The PDK used here is IHP SG13G2 with a modified .lib file: the timing, capacitance and power values were changed, while the .lef, .gds and wire RC files are unchanged. All results below are for the modified .lib, and differ from what the original PDK gives.

### config.mk
export PLATFORM = ihp-sg13g2
export DESIGN_NAME = stream_mux_nto1
export DESIGN_NICKNAME = d
export VERILOG_FILES = /design/src/rtl/stream_mux_nto1_pkg.sv /design/src/rtl/stream_mux_nto1_rr_priority_pick.sv /design/src/rtl/stream_mux_nto1.sv
export SDC_FILE = /design/constraint.sdc
export NUM_CORES = 1
export LEC_CHECK = 0
export BUFFER_PORTS_ARGS = -buffer_cell sg13g2_buf_2
export CAP_MARGIN = 20
export CORE_MARGIN = 25
export CORE_UTILIZATION = 46
export CTS_CLUSTER_SIZE = 7
export DETAILED_ROUTE_END_ITERATION = 16
export LIB_FILES = /design/modified/sg13g2_stdcell_typ_1p20V_25C.lib
export MAX_ROUTING_LAYER = Metal4
export PLACE_DENSITY = 0.8
export SLEW_MARGIN = 20
export SYNTH_ARGS = -nofsm -noshare
export SYNTH_HDL_FRONTEND = slang
export SYNTH_SLANG_ARGS = --single-unit
### constraint.sdc
create_clock -name Clk -period 2.3 [get_ports Clk]
set_input_delay 0.345 -clock Clk [delete_from_list [all_inputs] [get_ports Clk]]
set_output_delay 0.345 -clock Clk [all_outputs]
set_load 0.005 [all_outputs]
### src/rtl/stream_mux_nto1_pkg.sv
// Shared definitions for the stream selector: mode encodings and the
// channel-index width helper used to size select/index ports.
package stream_mux_nto1_pkg;

    localparam logic MODE_FIXED = 1'b0;
    localparam logic MODE_RR    = 1'b1;

    // Ceiling log2, evaluated at elaboration time only.
    function automatic int clog2(input int v);
        int r;
        r = 0;
        for (int i = 0; i < 31; i++) begin
            if ((1 << i) < v) begin
                r = i + 1;
            end
        end
        return r;
    endfunction

    // Channel-index width; never narrower than one bit.
    function automatic int sel_width(input int ch);
        return (clog2(ch) < 1) ? 1 : clog2(ch);
    endfunction

endpackage

### src/rtl/stream_mux_nto1_rr_priority_pick.sv
// Rotating-priority search: returns the first set request bit starting at
// ptr and wrapping modulo CHANNELS. Purely combinational, reusable by any
// arbiter that keeps its own pointer.
module rr_priority_pick
    import stream_mux_nto1_pkg::*;
#(
    parameter  int CHANNELS = 4,
    localparam int SEL_W    = sel_width(CHANNELS)
) (
    input  logic [CHANNELS-1:0] req,
    input  logic [SEL_W-1:0]    ptr,
    output logic                found,
    output logic [SEL_W-1:0]    idx
);

    // Scan from the farthest candidate back to ptr so the nearest one wins.
    always_comb begin
        logic [SEL_W-1:0] cand;
        found = 1'b0;
        idx   = '0;
        cand  = '0;
        for (int k = CHANNELS - 1; k >= 0; k--) begin
            cand = SEL_W'((int'(ptr) + k) % CHANNELS);
            if (req[cand]) begin
                found = 1'b1;
                idx   = cand;
            end
        end
    end

endmodule

### src/rtl/stream_mux_nto1.sv
// Registered N-to-1 stream selector. Merges CHANNELS valid/ready producer
// streams into one consumer stream, either from a software-fixed channel or
// by round-robin arbitration among valid channels. One output register.
//
// Handshake: a word moves on any channel (input or output side) in a cycle
// where its valid and ready are both high at the rising edge. Valid must not
// wait on ready; InReady is combinational from OutReady, InValid, Mode, Sel
// and the pointer, never from data, and at most one InReady bit is high.
module stream_mux_nto1
    import stream_mux_nto1_pkg::*;
#(
    parameter  int WIDTH    = 32,
    parameter  int CHANNELS = 4,
    localparam int SEL_W    = sel_width(CHANNELS)
) (
    input  logic                      Clk,
    input  logic                      Rst,
    input  logic                      Mode,
    input  logic [SEL_W-1:0]          Sel,
    input  logic [CHANNELS*WIDTH-1:0] InData,
    input  logic [CHANNELS-1:0]       InValid,
    output logic [CHANNELS-1:0]       InReady,
    output logic [WIDTH-1:0]          OutData,
    output logic [SEL_W-1:0]          OutChan,
    output logic                      OutValid,
    input  logic                      OutReady
);

    logic                    load_en;
    logic [(1<<SEL_W)-1:0]   valid_pad;
    logic                    fixed_found;
    logic                    rr_found;
    logic [SEL_W-1:0]        rr_idx;
    logic                    grant;
    logic [SEL_W-1:0]        gidx;
    logic [WIDTH-1:0]        gword;
    logic [SEL_W-1:0]        ptr;
    logic [SEL_W-1:0]        ptr_next;

    // The output register can take a word when empty or draining this cycle.
    assign load_en = !OutValid || OutReady;

    // Zero-extended so an out-of-range Sel reads a 0 instead of off the end.
    assign valid_pad   = (1 << SEL_W)'(InValid);
    assign fixed_found = (int'(Sel) < CHANNELS) && valid_pad[Sel];

    rr_priority_pick #(
        .CHANNELS (CHANNELS)
    ) u_pick (
        .req   (InValid),
        .ptr   (ptr),
        .found (rr_found),
        .idx   (rr_idx)
    );

    // Grant select: Mode and Sel act on the grant in the cycle presented.
    always_comb begin
        grant = 1'b0;
        gidx  = '0;
        if (Mode == MODE_RR) begin
            grant = rr_found;
            gidx  = rr_idx;
        end else begin
            grant = fixed_found;
            gidx  = Sel;
        end
    end

    // InReady decode: one-hot on the granted channel, silent during reset.
    always_comb begin
        InReady = '0;
        if (load_en && grant && !Rst) begin
            InReady = CHANNELS'(1) << gidx;
        end
    end

    // Word select for the granted channel.
    always_comb begin
        gword = '0;
        for (int i = 0; i < CHANNELS; i++) begin
            if (gidx == SEL_W'(i)) begin
                gword = InData[i*WIDTH +: WIDTH];
            end
        end
    end

    // Explicit wrap keeps ptr inside 0..CHANNELS-1 for non-power-of-two sizes.
    assign ptr_next = (int'(gidx) == CHANNELS - 1) ? '0 : gidx + 1'b1;

    // Output register and round-robin pointer; both freeze while stalled.
    always_ff @(posedge Clk) begin
        if (Rst) begin
            OutData  <= '0;
            OutChan  <= '0;
            OutValid <= 1'b0;
            ptr      <= '0;
        end else if (load_en) begin
            if (grant) begin
                OutData  <= gword;
                OutChan  <= gidx;
                OutValid <= 1'b1;
                if (Mode == MODE_RR) begin
                    ptr <= ptr_next;
                end
            end else begin
                OutValid <= 1'b0;
            end
        end
    end

endmodule

### ihp-sg13g2_excerpts/config.mk
# Some lines of ihp-sg13g2/config.mk
# A value set with ?= is a default, which the design's own settings replace.
export DONT_USE_CELLS += \
sg13g2_lgcp_1 \
sg13g2_sighold \
sg13g2_slgcp_1 \
sg13g2_dfrbp_2
export CORE_MARGIN ?= 17.5
export PLACE_DENSITY ?= 0.65
export MIN_ROUTING_LAYER    ?= Metal2
export MAX_ROUTING_LAYER    ?= Metal5
### ihp-sg13g2_excerpts/tech.lef
# Some lines of ihp-sg13g2/lef/sg13g2_tech.lef
LAYER Metal1
  TYPE ROUTING ;
  DIRECTION HORIZONTAL ;
  PITCH 0.42 ;
  WIDTH 0.16 ;
END Metal1
LAYER Metal2
  TYPE ROUTING ;
  DIRECTION VERTICAL ;
  PITCH 0.48 ;
  WIDTH 0.20 ;
END Metal2
LAYER Metal3
  TYPE ROUTING ;
  DIRECTION HORIZONTAL ;
  PITCH 0.42 ;
  WIDTH 0.20 ;
END Metal3
LAYER Metal4
  TYPE ROUTING ;
  DIRECTION VERTICAL ;
  PITCH 0.48 ;
  WIDTH 0.20 ;
END Metal4
LAYER Metal5
  TYPE ROUTING ;
  DIRECTION HORIZONTAL ;
  PITCH 0.42 ;
  WIDTH 0.20 ;
END Metal5
# Some lines of ihp-sg13g2/lef/sg13g2_stdcell.lef
SITE CoreSite
  CLASS CORE ;
  SIZE 0.48 BY 3.78 ;
END CoreSite
### ihp-sg13g2_excerpts/setRC.tcl
# Some lines of ihp-sg13g2/setRC.tcl
# Resistance in kohm and capacitance in pF, per um of wire. Final timing uses extracted values instead.
set_layer_rc -layer Metal2 -resistance 2.53519E-03 -capacitance 1.69121E-04
set_layer_rc -layer Metal3 -resistance 1.54329E-03 -capacitance 1.82832E-04
set_layer_rc -layer Metal4 -resistance 6.31424E-04 -capacitance 1.66454E-04
set_layer_rc -layer Metal5 -resistance 6.84051E-04 -capacitance 8.57431E-05
set_wire_rc -signal -resistance 2.07259E-03 -capacitance 1.73072E-04
set_wire_rc -clock -resistance 2.48603E-03 -capacitance 1.44812E-04
### ihp-sg13g2_excerpts/modified/cells.lib
/* modified .lib (not the original values) */
/* An excerpt, not the whole library; the values are the modified ones that the flow read. Cells:
   for some kinds of gate, the type with the most total area after synthesis. It also covers part of
   the worst setup path after layout. Some of that path's arcs have their delay table, with only the
   index points near the path's slews and loads. Further tables are examples, with their first few
   index points only. Other cells, attributes and tables are omitted. */
/* /design/modified/sg13g2_stdcell_typ_1p20V_25C.lib (modified) */
library (sg13g2_stdcell_typ_1p20V_25C) {
  delay_model : table_lookup;
  capacitive_load_unit (1,pf);
  leakage_power_unit : "1pW";
  time_unit : "1ns";
  voltage_unit : "1V";
  nom_voltage : 1.2;
  power_lut_template (POWER_7x7ds1) {
    variable_1 : input_transition_time;
    variable_2 : total_output_net_capacitance;
  }
  lu_table_template (TIMING_DELAY_7x7ds1) {
    variable_1 : input_net_transition;
    variable_2 : total_output_net_capacitance;
  }
  power_lut_template (passive_POWER_7x1ds1) {
    variable_1 : input_transition_time;
  }
  cell (sg13g2_a22oi_1) {
    area : 10.8486;
    cell_leakage_power : 118.035;
    pin (Y) {
      direction : "output";
      function : "!((A1*A2)+(B1*B2))";
      max_capacitance : 0.3;
      timing () {
        related_pin : "A1";
        timing_sense : negative_unate;
        timing_type : combinational;
        cell_rise (TIMING_DELAY_7x7ds1) {
          index_1 ("0.0186, 0.0966, 0.174");
          index_2 ("0.001, 0.0234, 0.039");
          values ( \
            "0.109773, 0.376666, 0.559754", \
            "0.166517, 0.444278, 0.628123", \
            "0.200261, 0.500555, 0.686045" \
          );
        }
      }
    }
    pin (A1) {
      direction : "input";
      capacitance : 0.00322775;
    }
    pin (A2) {
      direction : "input";
      capacitance : 0.00321952;
    }
    pin (B1) {
      direction : "input";
      capacitance : 0.00315938;
    }
    pin (B2) {
      direction : "input";
      capacitance : 0.00313601;
    }
  }
  cell (sg13g2_and2_1) {
    area : 9.072;
    pin (X) {
      direction : "output";
      function : "(A*B)";
      max_capacitance : 0.3;
      timing () {
        related_pin : "B";
        timing_sense : positive_unate;
        timing_type : combinational;
        cell_rise (TIMING_DELAY_7x7ds1) {
          index_1 ("0.0186, 0.0966");
          index_2 ("0.001, 0.0234");
          values ( \
            "0.12543, 0.247281", \
            "0.180154, 0.303403" \
          );
        }
      }
    }
    pin (A) {
      direction : "input";
      capacitance : 0.00211032;
    }
    pin (B) {
      direction : "input";
      capacitance : 0.00210498;
    }
  }
  cell (sg13g2_and4_1) {
    area : 14.5152;
    cell_leakage_power : 176.214;
    pin (X) {
      direction : "output";
      function : "(A*B*C*D)";
      max_capacitance : 0.3;
    }
    pin (A) {
      direction : "input";
      capacitance : 0.00196691;
    }
    pin (B) {
      direction : "input";
      capacitance : 0.00207151;
    }
    pin (C) {
      direction : "input";
      capacitance : 0.00206769;
    }
    pin (D) {
      direction : "input";
      capacitance : 0.00207429;
    }
  }
  cell (sg13g2_buf_2) {
    area : 9.072;
    pin (X) {
      direction : "output";
      function : "A";
      max_capacitance : 0.6;
      timing () {
        related_pin : "A";
        timing_sense : positive_unate;
        timing_type : combinational;
        cell_rise (TIMING_DELAY_7x7ds1) {
          index_1 ("0.0186, 0.0966, 0.174");
          index_2 ("0.001, 0.0468, 0.078");
          values ( \
            "0.0605538, 0.136298, 0.183564", \
            "0.100989, 0.177901, 0.225115", \
            "0.127152, 0.205663, 0.25295" \
          );
        }
      }
    }
    pin (A) {
      direction : "input";
      capacitance : 0.00290738;
    }
  }
  cell (sg13g2_buf_8) {
    area : 23.5872;
    cell_leakage_power : 831.228;
    pin (X) {
      direction : "output";
      function : "A";
      max_capacitance : 2.4;
    }
    pin (A) {
      direction : "input";
      capacitance : 0.00950802;
    }
  }
  cell (sg13g2_dfrbpq_1) {
    area : 48.9888;
    cell_leakage_power : 602.409;
    pin (Q) {
      direction : "output";
      function : "IQ";
      max_capacitance : 0.3;
      timing () {
        related_pin : "CLK";
        timing_sense : non_unate;
        timing_type : rising_edge;
        cell_rise (TIMING_DELAY_7x7ds1) {
          index_1 ("0.0186, 0.0966, 0.174");
          index_2 ("0.001, 0.0234, 0.039");
          values ( \
            "0.215711, 0.305747, 0.365523", \
            "0.267559, 0.358389, 0.418325", \
            "0.302982, 0.393645, 0.453566" \
          );
        }
      }
    }
    pin (CLK) {
      direction : "input";
      capacitance : 0.00290816;
      internal_power () {
        rise_power (passive_POWER_7x1ds1) {
          index_1 ("0.0186, 0.0966");
          values ( \
            "0.0170121, 0.0164172" \
          );
        }
      }
    }
    pin (D) {
      direction : "input";
      capacitance : 0.0014906;
    }
    pin (RESET_B) {
      direction : "input";
      capacitance : 0.00534099;
    }
    ff (IQ,IQN) {
      clear : "RESET_B'";
      clocked_on : "CLK";
      next_state : "D";
    }
  }
  cell (sg13g2_inv_1) {
    area : 5.4432;
    cell_leakage_power : 40.322;
    pin (Y) {
      direction : "output";
      function : "!(A)";
      max_capacitance : 0.3;
      timing () {
        related_pin : "A";
        timing_sense : negative_unate;
        timing_type : combinational;
        cell_rise (TIMING_DELAY_7x7ds1) {
          index_1 ("0.0186, 0.0966");
          index_2 ("0.001, 0.0234, 0.039");
          values ( \
            "0.0261172, 0.107819, 0.162734", \
            "0.0505884, 0.161771, 0.218874" \
          );
        }
      }
    }
    pin (A) {
      direction : "input";
      capacitance : 0.00289612;
    }
  }
  cell (sg13g2_mux2_1) {
    area : 18.144;
    cell_leakage_power : 167.511;
    pin (X) {
      direction : "output";
      function : "(!S*A0)+(S*A1)";
      max_capacitance : 0.3;
      internal_power () {
        related_pin : "S";
        rise_power (POWER_7x7ds1) {
          index_1 ("0.0186, 0.0966");
          index_2 ("0.001, 0.0234");
          values ( \
            "0.0115275, 0.0120109", \
            "0.0114115, 0.0118703" \
          );
        }
      }
    }
    pin (A0) {
      direction : "input";
      capacitance : 0.00330885;
    }
    pin (A1) {
      direction : "input";
      capacitance : 0.00343269;
    }
    pin (S) {
      direction : "input";
      capacitance : 0.00600987;
    }
  }
  cell (sg13g2_mux2_2) {
    area : 19.9584;
    pin (X) {
      direction : "output";
      function : "(!S*A0)+(S*A1)";
      max_capacitance : 0.6;
      timing () {
        related_pin : "A0";
        timing_sense : positive_unate;
        timing_type : combinational;
        cell_rise (TIMING_DELAY_7x7ds1) {
          index_1 ("0.0186, 0.0966");
          index_2 ("0.001, 0.0468");
          values ( \
            "0.169221, 0.315393", \
            "0.240055, 0.387068" \
          );
        }
      }
    }
    pin (A0) {
      direction : "input";
      capacitance : 0.00329878;
    }
    pin (A1) {
      direction : "input";
      capacitance : 0.00342157;
    }
    pin (S) {
      direction : "input";
      capacitance : 0.00600019;
    }
  }
  cell (sg13g2_nand2_1) {
    area : 7.2576;
    cell_leakage_power : 112.931;
    pin (Y) {
      direction : "output";
      function : "!(A*B)";
      max_capacitance : 0.3;
      internal_power () {
        related_pin : "B";
        rise_power (POWER_7x7ds1) {
          index_1 ("0.0186, 0.0966, 0.174");
          index_2 ("0.001, 0.0234, 0.039");
          values ( \
            "0.0031074, 0.00334243, 0.00330312", \
            "0.00286439, 0.00312558, 0.00313386", \
            "0.00304971, 0.00302734, 0.00308646" \
          );
        }
      }
    }
    pin (A) {
      direction : "input";
      capacitance : 0.00337654;
    }
    pin (B) {
      direction : "input";
      capacitance : 0.0034844;
    }
  }
  cell (sg13g2_nand2_2) {
    area : 10.8864;
    pin (Y) {
      direction : "output";
      function : "!(A*B)";
      max_capacitance : 0.6;
      timing () {
        related_pin : "B";
        timing_sense : negative_unate;
        timing_type : combinational;
        cell_fall (TIMING_DELAY_7x7ds1) {
          index_1 ("0.0186, 0.0966, 0.174");
          index_2 ("0.001, 0.0468");
          values ( \
            "0.0503097, 0.199777", \
            "0.0860332, 0.255229", \
            "0.106089, 0.302555" \
          );
        }
      }
    }
    pin (A) {
      direction : "input";
      capacitance : 0.0065422;
    }
    pin (B) {
      direction : "input";
      capacitance : 0.00668436;
    }
  }
  cell (sg13g2_nor3_1) {
    area : 9.072;
    cell_leakage_power : 77.969;
    pin (Y) {
      direction : "output";
      function : "!(A+B+C)";
      max_capacitance : 0.3;
    }
    pin (A) {
      direction : "input";
      capacitance : 0.00301098;
    }
    pin (B) {
      direction : "input";
      capacitance : 0.00302226;
    }
    pin (C) {
      direction : "input";
      capacitance : 0.00289876;
    }
  }
  cell (sg13g2_nor3_2) {
    area : 16.3296;
    pin (Y) {
      direction : "output";
      function : "!(A+B+C)";
      max_capacitance : 0.6;
      timing () {
        related_pin : "C";
        timing_sense : negative_unate;
        timing_type : combinational;
        cell_rise (TIMING_DELAY_7x7ds1) {
          index_1 ("0.0966, 0.174, 0.3294");
          index_2 ("0.001, 0.0468");
          values ( \
            "0.102205, 0.415773", \
            "0.123173, 0.460769", \
            "0.15198, 0.548028" \
          );
        }
      }
    }
    pin (A) {
      direction : "input";
      capacitance : 0.00575969;
    }
    pin (B) {
      direction : "input";
      capacitance : 0.0057518;
    }
    pin (C) {
      direction : "input";
      capacitance : 0.00557185;
    }
  }
  cell (sg13g2_o21ai_1) {
    area : 9.072;
    cell_leakage_power : 153.234;
    pin (Y) {
      direction : "output";
      function : "!((A1+A2)*B1)";
      max_capacitance : 0.3;
      timing () {
        related_pin : "A1";
        timing_sense : negative_unate;
        timing_type : combinational;
        cell_rise (TIMING_DELAY_7x7ds1) {
          index_1 ("0.0186, 0.0966");
          index_2 ("0.001, 0.0234");
          values ( \
            "0.104941, 0.351094", \
            "0.149697, 0.40197" \
          );
        }
      }
    }
    pin (A1) {
      direction : "input";
      capacitance : 0.00293325;
    }
    pin (A2) {
      direction : "input";
      capacitance : 0.00290632;
    }
    pin (B1) {
      direction : "input";
      capacitance : 0.00279238;
    }
  }
  cell (sg13g2_or4_2) {
    area : 16.3296;
    cell_leakage_power : 229.615;
    pin (X) {
      direction : "output";
      function : "(A+B+C+D)";
      max_capacitance : 0.6;
      timing () {
        related_pin : "A";
        timing_sense : positive_unate;
        timing_type : combinational;
        cell_rise (TIMING_DELAY_7x7ds1) {
          index_1 ("0.0186, 0.0966");
          index_2 ("0.001, 0.0468");
          values ( \
            "0.112687, 0.222339", \
            "0.178494, 0.288508" \
          );
        }
      }
    }
    pin (A) {
      direction : "input";
      capacitance : 0.00228545;
    }
    pin (B) {
      direction : "input";
      capacitance : 0.00222067;
    }
    pin (C) {
      direction : "input";
      capacitance : 0.00219251;
    }
    pin (D) {
      direction : "input";
      capacitance : 0.00211647;
    }
  }
  cell (sg13g2_tiehi) {
    area : 7.2576;
    cell_leakage_power : 38.9043;
    pin (L_HI) {
      direction : "output";
      function : "1";
    }
  }
  cell (sg13g2_xor2_1) {
    area : 14.5152;
    cell_leakage_power : 186.665;
    pin (X) {
      direction : "output";
      function : "(A^B)";
      max_capacitance : 0.3;
      timing () {
        related_pin : "A";
        timing_sense : non_unate;
        timing_type : combinational;
        cell_rise (TIMING_DELAY_7x7ds1) {
          index_1 ("0.0186, 0.0966, 0.174");
          index_2 ("0.001, 0.0234, 0.039");
          values ( \
            "0.073995, 0.24024, 0.354102", \
            "0.110048, 0.281946, 0.396178", \
            "0.132111, 0.317054, 0.432242" \
          );
        }
      }
    }
    pin (A) {
      direction : "input";
      capacitance : 0.00700923;
    }
    pin (B) {
      direction : "input";
      capacitance : 0.00626544;
    }
  }
}
# results with the modified .lib
; Word-level counts from Yosys, hierarchy flattened
; Cells that the tools add are included.
[op_classes]
n_mux = 27
n_shift = 1
addsub = 4
reduce_logical = 8
n_eq_ne = 4
n_lt_le_gt_ge = 5
[op_table]
columns = op, n
row1 = two-way mux 32 bit, 4
row2 = < comparator 2 x 3 -> 1 bit (second input constant), 5
row3 = two-way mux 2 bit, 6
row4 = two-way mux 1 bit, 11
row5 = binary-select mux 1 bit (select 2 bit), 5
row6 = adder 2 x 1 -> 2 bit (second input constant), 2
row7 = adder 2 bit (second input constant), 2
row8 = equality test 2 x 1 -> 1 bit (second input constant), 2
row9 = equality test 2 bit (second input constant), 2
row10 = two-way mux 4 bit, 1
row11 = left shift 1 x 2 -> 4 bit (first input constant), 1
row12 = AND reduction 3 bit, 1
row13 = logical AND 1 bit, 2
row14 = logical NOT 1 bit, 2
row15 = logical NOT 2 bit, 1
row16 = AND reduction 2 bit, 1
row17 = logical OR 1 bit, 1
[totals]
elab_cells = 53
reg_bits = 37
inputBits = 138
output_inout_bits = 39

; Logic depth before layout (Yosys ltp)
[depth]
depth_word = 13
ltp_mapped = 9
ltp_nobuf = 6

; Hierarchy
; Synthesis repeated with hierarchy kept, for this count alone.
[unflattened]
hier_cells = 234
hier_area_um2 = 4630.3
[by_module_without_submodules]
columns = mod, area_each_um2, n_inst, seq_area_each_um2, cells_each
row1 = stream_mux_nto1, 4494.3, 1, 1812.6, 222
row2 = rr_priority_pick, 136.1, 1, 0.0, 12

; Least setup slack after synthesis
; OpenSTA, ideal clock, no wires.
[synth_timing]
path_type = input to register
start = input InValid[2]
end = register OutData[11]
arrival_time_ps = 1945
setup_time_ps = 181
path_slack_ps = 174
path_buffers = 2
stages = 8
path_cell_list = nor2b_1 nor3_1 a221oi_1 buf_2 buf_1 mux2_1 a22oi_1 nand2_1
[synth_between]
elab_chain_len = 12
word_cells_on_any_way = 29
classes_between = eq/ne (3) / mux (24) / reduce/logical (2)
[synth_rtl]
columns = item, line
row1 = "start, declared", stream_mux_nto1.sv:21  ; input logic [CHANNELS-1:0] InValid,
row2 = binary-select mux 1 bit (select 2 bit), stream_mux_nto1_rr_priority_pick.sv:24  ; if (req[cand]) begin
row3 = two-way mux 1 bit (not written as such), stream_mux_nto1_rr_priority_pick.sv:24
row4 = two-way mux 2 bit (4 in series), stream_mux_nto1_rr_priority_pick.sv:24
row5 = two-way mux 2 bit, stream_mux_nto1.sv:60  ; if (Mode == MODE_RR) begin
row6 = logical NOT 2 bit, stream_mux_nto1.sv:81  ; if (gidx == SEL_W'(i)) begin
row7 = two-way mux 32 bit (4 in series), stream_mux_nto1.sv:81
row8 = "end signal, assigned", stream_mux_nto1.sv:99  ; OutData <= gword;
row9 = "end, declared", stream_mux_nto1.sv:23  ; output logic [WIDTH-1:0] OutData,
; Parallel ways exist; a longest one is shown, timed or not. The select of a mux whose other input is x is not followed.
; A chain may end at the register's enable or synchronous reset.

; Final worst setup path
[layout_timing]
start = input Sel[0]
end = output InReady[0]
[layout_between]
elab_chain_len = 6
word_cells_on_any_way = 8
classes_between = shift (1) / mux (5) / reduce/logical (2)
[layout_rtl]
columns = item, line
row1 = "start, declared", stream_mux_nto1.sv:19  ; input logic [SEL_W-1:0] Sel,
row2 = binary-select mux 1 bit (select 2 bit), stream_mux_nto1.sv:45  ; assign fixed_found = (int'(Sel) < CHANNELS) && valid_pad[Sel];
row3 = two-way mux 1 bit (not written as such), stream_mux_nto1.sv:45
row4 = two-way mux 1 bit, stream_mux_nto1.sv:60
row5 = logical AND 1 bit (2 in series), stream_mux_nto1.sv:72  ; if (load_en && grant && !Rst) begin
row6 = two-way mux 4 bit *, stream_mux_nto1.sv:72
row7 = "end, declared", stream_mux_nto1.sv:22  ; output logic [CHANNELS-1:0] InReady,
; Mark *: on every way between the ends. The rest lies on a longest branch, timed or not. The select of a mux whose other input is x is not followed.

; Cells and area after synthesis, for the excerpt's cell types
[synth_cells_by_type]
columns = cell, n, area_um2
row1 = dfrbpq_1, 37, 1812.6
row2 = mux2_1, 64, 1161.2
row3 = nand2_1, 67, 486.3
row4 = a22oi_1, 33, 358.0
row5 = buf_8, 7, 165.1
row6 = nor3_1, 8, 72.6
row7 = inv_1, 8, 43.5
row8 = buf_2, 4, 36.3
row9 = o21ai_1, 4, 36.3
row10 = mux2_2, 1, 20.0
row11 = or4_2, 1, 16.3
row12 = and4_1, 1, 14.5
row13 = xor2_1, 1, 14.5
row14 = and2_1, 1, 9.1
row15 = tiehi, 1, 7.3
row16 = other types (13), 30, 317.5
row17 = total, 268, 4571.0

; Slew, load and delay along the final worst setup path
; Extracted parasitics: loads include the wires, and delays are computed at the effective capacitance, not at the whole load.
[layout_launch]
path_type = input to output
input_arrival_ns = 0.3450
[layout_path_arcs]
columns = cell, pins, edge_in_out, wire_delay_in_ns, input_transition_ns, load_cap_pF, cell_delay_ns, t_out_ns
row1 = buf_2, A to X, fall to fall, 0.0000, 0.0001, 0.0166, 0.0790, 0.4241
row2 = mux4_1, S0 to X, fall to rise, 0.0002, 0.0397, 0.0066, 0.3874, 0.8116
row3 = mux2_2, A0 to X, rise to rise, 0.0001, 0.0890, 0.0066, 0.2513, 1.0630
row4 = and2_1, B to X, rise to rise, 0.0000, 0.0680, 0.0062, 0.1887, 1.2518
row5 = buf_1, A to X, rise to rise, 0.0000, 0.0725, 0.0261, 0.1579, 1.4097
row6 = nand2_2, B to Y, rise to fall, 0.0004, 0.1216, 0.0163, 0.1520, 1.5621
row7 = nor3_2, C to Y, fall to rise, 0.0002, 0.1018, 0.0052, 0.1325, 1.6947
row8 = buf_2, A to X, rise to rise, 0.0000, 0.1282, 0.0103, 0.1274, 1.8222
[layout_capture]
arrival_time_ns = 1.8223
t_required_ns = 1.9550
path_slack_ns = 0.1327

# results with the modified .lib
==> metrics.md <==
| Metric | Value |
|---|---|
| Maxcap violations | 0 |
| Slew Viols, Final | 0 |
| Top delay family on crit path | multiplexers |
| Hold Path Depth | 2 |
| Core Rows | 25 |
| P&R area growth vs syn | 51.2% |
| DR DRC count | 0 |
| Initial antenna violation count | 0 |
| Commonest non-fill, non-tap cell in the layout | buf_2 |
| Yosys cell types | 28 |
| Setup CP Type | in -> out |
| Routed wire per std cell | roughly 27 um |
| Mapped Cells | roughly 270 |
| Quantity of hold-fixing buffers added after cts | 0 |
| First-pass GRT wire length | 19600 um |
| Final min period | between 2 and 2.5 ns |
| Core ar. | ~0.0093 mm2 |
| Number of global-route vias before repair | around 2800 |
| Critical Path AT | about 1.8 ns |
| Clock skew | around 0.003 ns |
| Cts bufs inserted | 9 |
| Chip height | 150 um |
| Warnings, synthesis | 1 |
| Post-Syn Area | around 0.0046 mm2 |
| Die Footprint | around 0.022 mm2 |
| Most frequent cells in the layout | 194 x buf_2, 66 x nand2_1, 64 x mux2_1 |
| I/O Buffers | between 150 and 200 |
| R2r startpoint | ptr[0]$_SDFFE_PP0P_ |
| Post-route cell area | around 0.0069 mm2 |
| Bufs and invs on worst path | 3 |
| Largest net degree at the start of global routing | 9 |
| Clock sink total | 37 |
| Share of cells above drive strength 1 | roughly 45% |
| Top cell type's share of synthesized area | around 40% |
| Clock Latency Late Sink | 0.24 ns |
| Total wire length | between 10000 and 15000 um |
| Worst-path cell chain | buf_2 -> mux4_1 -> mux2_2 -> and2_1 -> buf_1 -> nand2_2 -> nor3_2 -> buf_2 |
| Nets | 650 |
| Tap cells | 0 |
| Synth area leader | dfrbpq_1 |
| Global route overflow | 0 |
| CP most frequent cell | buf_2 |
| Slew headroom | 88.9% |
| Pwr dens | about 350 mW/mm2 |
| Crit-path max cell delay | 0.39 ns |
| HP Start | Rst |
| Leak pwr | 179 nW |
| DP Worst Slack | -0.136 ns |
| Crit end category | output port |
| Max-fanout violation count | 0 |
| Slack of the critical path | between 0.1 and 0.15 ns |
| Minimum hold slack | around 0.35 ns |
| Ranking of synthesized cells by area | dfrbpq_1 40%, mux2_1 25%, nand2_1 11%, a22oi_1 7.8%, buf_8 3.6% |
| Starting Density | approximately half |
| Clock transition at path regs | 0.05 ns |
| Synth Flop Type | dfrbpq_1 |
| Hold Violations, Final | 0 |
| Slowest CP cell | mux4_1 |
| Type of the worst min-delay path | in -> reg |
| CP max FO | 5 |
| Hold EP | OutChan[1]$_SDFFE_PP0P_ |
| Overall Global Routing Usage | about 11% |
| Die W | about 150 um |
| Critical path required time | 1.96 ns |
| CP Launch Type | input pin |
| Outcome | completed |
| Clock Tree Buf Depth | 2 |
| Starting DRT DRC Count | approximately 180 |
| Vias per cell | about 5.1 |
| CTS tree | built |
| Antenna viol nets, final | 0 |
| Slew @ Worst Pin | 0.277 ns |
| RSZ-0062 raised after global routing | yes |
| CTS root buf | buf_4 |
| 1st-pass router iterations | 4 |
| Setup TNS | 0 ns |
| Total design power | about 2.4 mW |
| Register area share after synthesis | between 30% and 40% |
| Antenna Cells | 0 |
| I/O pins | around 180 |
| Reg2reg path depth | 11 |
| Final HPWL DP | around 12000 um |
| Seq cells post-synth | 37 |
| # setup viols final | 0 |
| RePlAce Congestion | approximately 0.76 |
| F_max | about 460 MHz |
| Worst R2R End | OutData[23]$_SDFFE_PP0P_ |
| Htree depth | 3 |
| Area after DPL | around 0.0066 mm2 |
| Vias post-DR | between 2000 and 3000 |
| FF-to-FF setup slack | 0.14 ns |
| Syn Area/Cell | ~17 um2 |
| Peak supply drop | about 6000 uV |
| Fin crit share | between 90 and 100% |
worst register-to-register path, stage delays in order, from the launching register on:
cell,delay [ns]
dfrbpq_2,0.28
inv_2,0.06
a221oi_1,0.17
a221oi_1,0.25
buf_1,0.15
buf_2,0.10
buf_2,0.10
buf_8,0.10
buf_2,0.10
mux2_1,0.31
a22oi_1,0.22
nand2_1,0.12
power breakdown:
part	internal (mW)	switching (mW)	total (mW)
combinational	0.355	0.202	0.557
clock	0.193	0.153	0.347
sequential	1.50	0.0272	1.53
total	2.05	0.382	2.43
cells by family (layout without fill, tap and decap cells):
group                     Yosys count  after routing  share of synthesized area, %
and+or+nand+nor                    92             92                          15.9
muxes                              66             66                          26.7
AOI/OAI and AO/OA                  44             44                          10.4
DFF                                37             37                          39.7
buffers and inverters              27            236                          6.95
other                               1             37                         0.159
xor gates and xnor gates            1              1                         0.318
cells in the mapped netlist, types with 2 or more instances:
cell / number
buf_4: 2
buf_1: 6
o21ai_1: 4
nand2_1: 67
a22oi_1: 33
mux2_1: 64
buf_8: 7
a221oi_1: 2
buf_2: 4
nor2b_1: 3
nor3_1: 8
nor2_1: 3
dfrbpq_1: 37
inv_1: 8
nand2b_1: 4
a21oi_1: 4
through the flow:
stage	std cells	utilization, %
CTS	512	72.7
detailed placement	498	70.6
global placement	498	70.6
finish	513	74.0
floorplan	304	-
global route	513	74.0
per-layer routing:
layer | up-vias | share of wire [%] | track usage (%) | wire length (um)
Metal1 | 1432 | - | - | -
Metal2 | 1142 | 56 | 21.0 | 7860
Metal3 | 38 | 42 | 12.3 | 5970
Metal4 | 0 | 1.7 | 0.250 | 245
Metal5 | - | 0 | - | 0
worst max-delay path by stage:
stage / startpoint / end / slack, ns / cells after the start
global route: ptr[1]$_SDFFE_PP0P_ / InReady[2] / -0.03 / 10
floorplan: InValid[2] / OutData[11]$_SDFFE_PP0P_ / 0.17 / 8
CTS: ptr[1]$_SDFFE_PP0P_ / OutData[26]$_SDFFE_PP0P_ / 0.006 / 9
global placement: Sel[0] / OutData[13]$_SDFFE_PP0P_ / -0.04 / 9
finish: Sel[0] / InReady[0] / 0.13 / 8
detailed placement: InValid[2] / OutData[5]$_SDFFE_PP0P_ / -0.14 / 10
registers in the layout, summed over array words and instances, names as in the netlist:
name / cells
OutChan: 2
OutValid: 1
ptr: 2
OutData: 32
repair_timing:
item                       4_1_cts  5_1_grt
hold endpoints to repair         0        0
setup buffers                    2        1
pin swaps                        5       16
gates resized for setup          4       14
setup endpoints to repair        2       35
final cells by class:
cell class | instances | area, um2
inverters | 8 | 45.4
flip-flops and latches | 37 | 1820
clock buffers | 12 | 158
multi-input cells | 203 | 2460
tie cells | 37 | 269
fillers | 452 | 2430
repair buffers | 216 | 2170
Note: power is estimated with default switching activity, not from simulation.
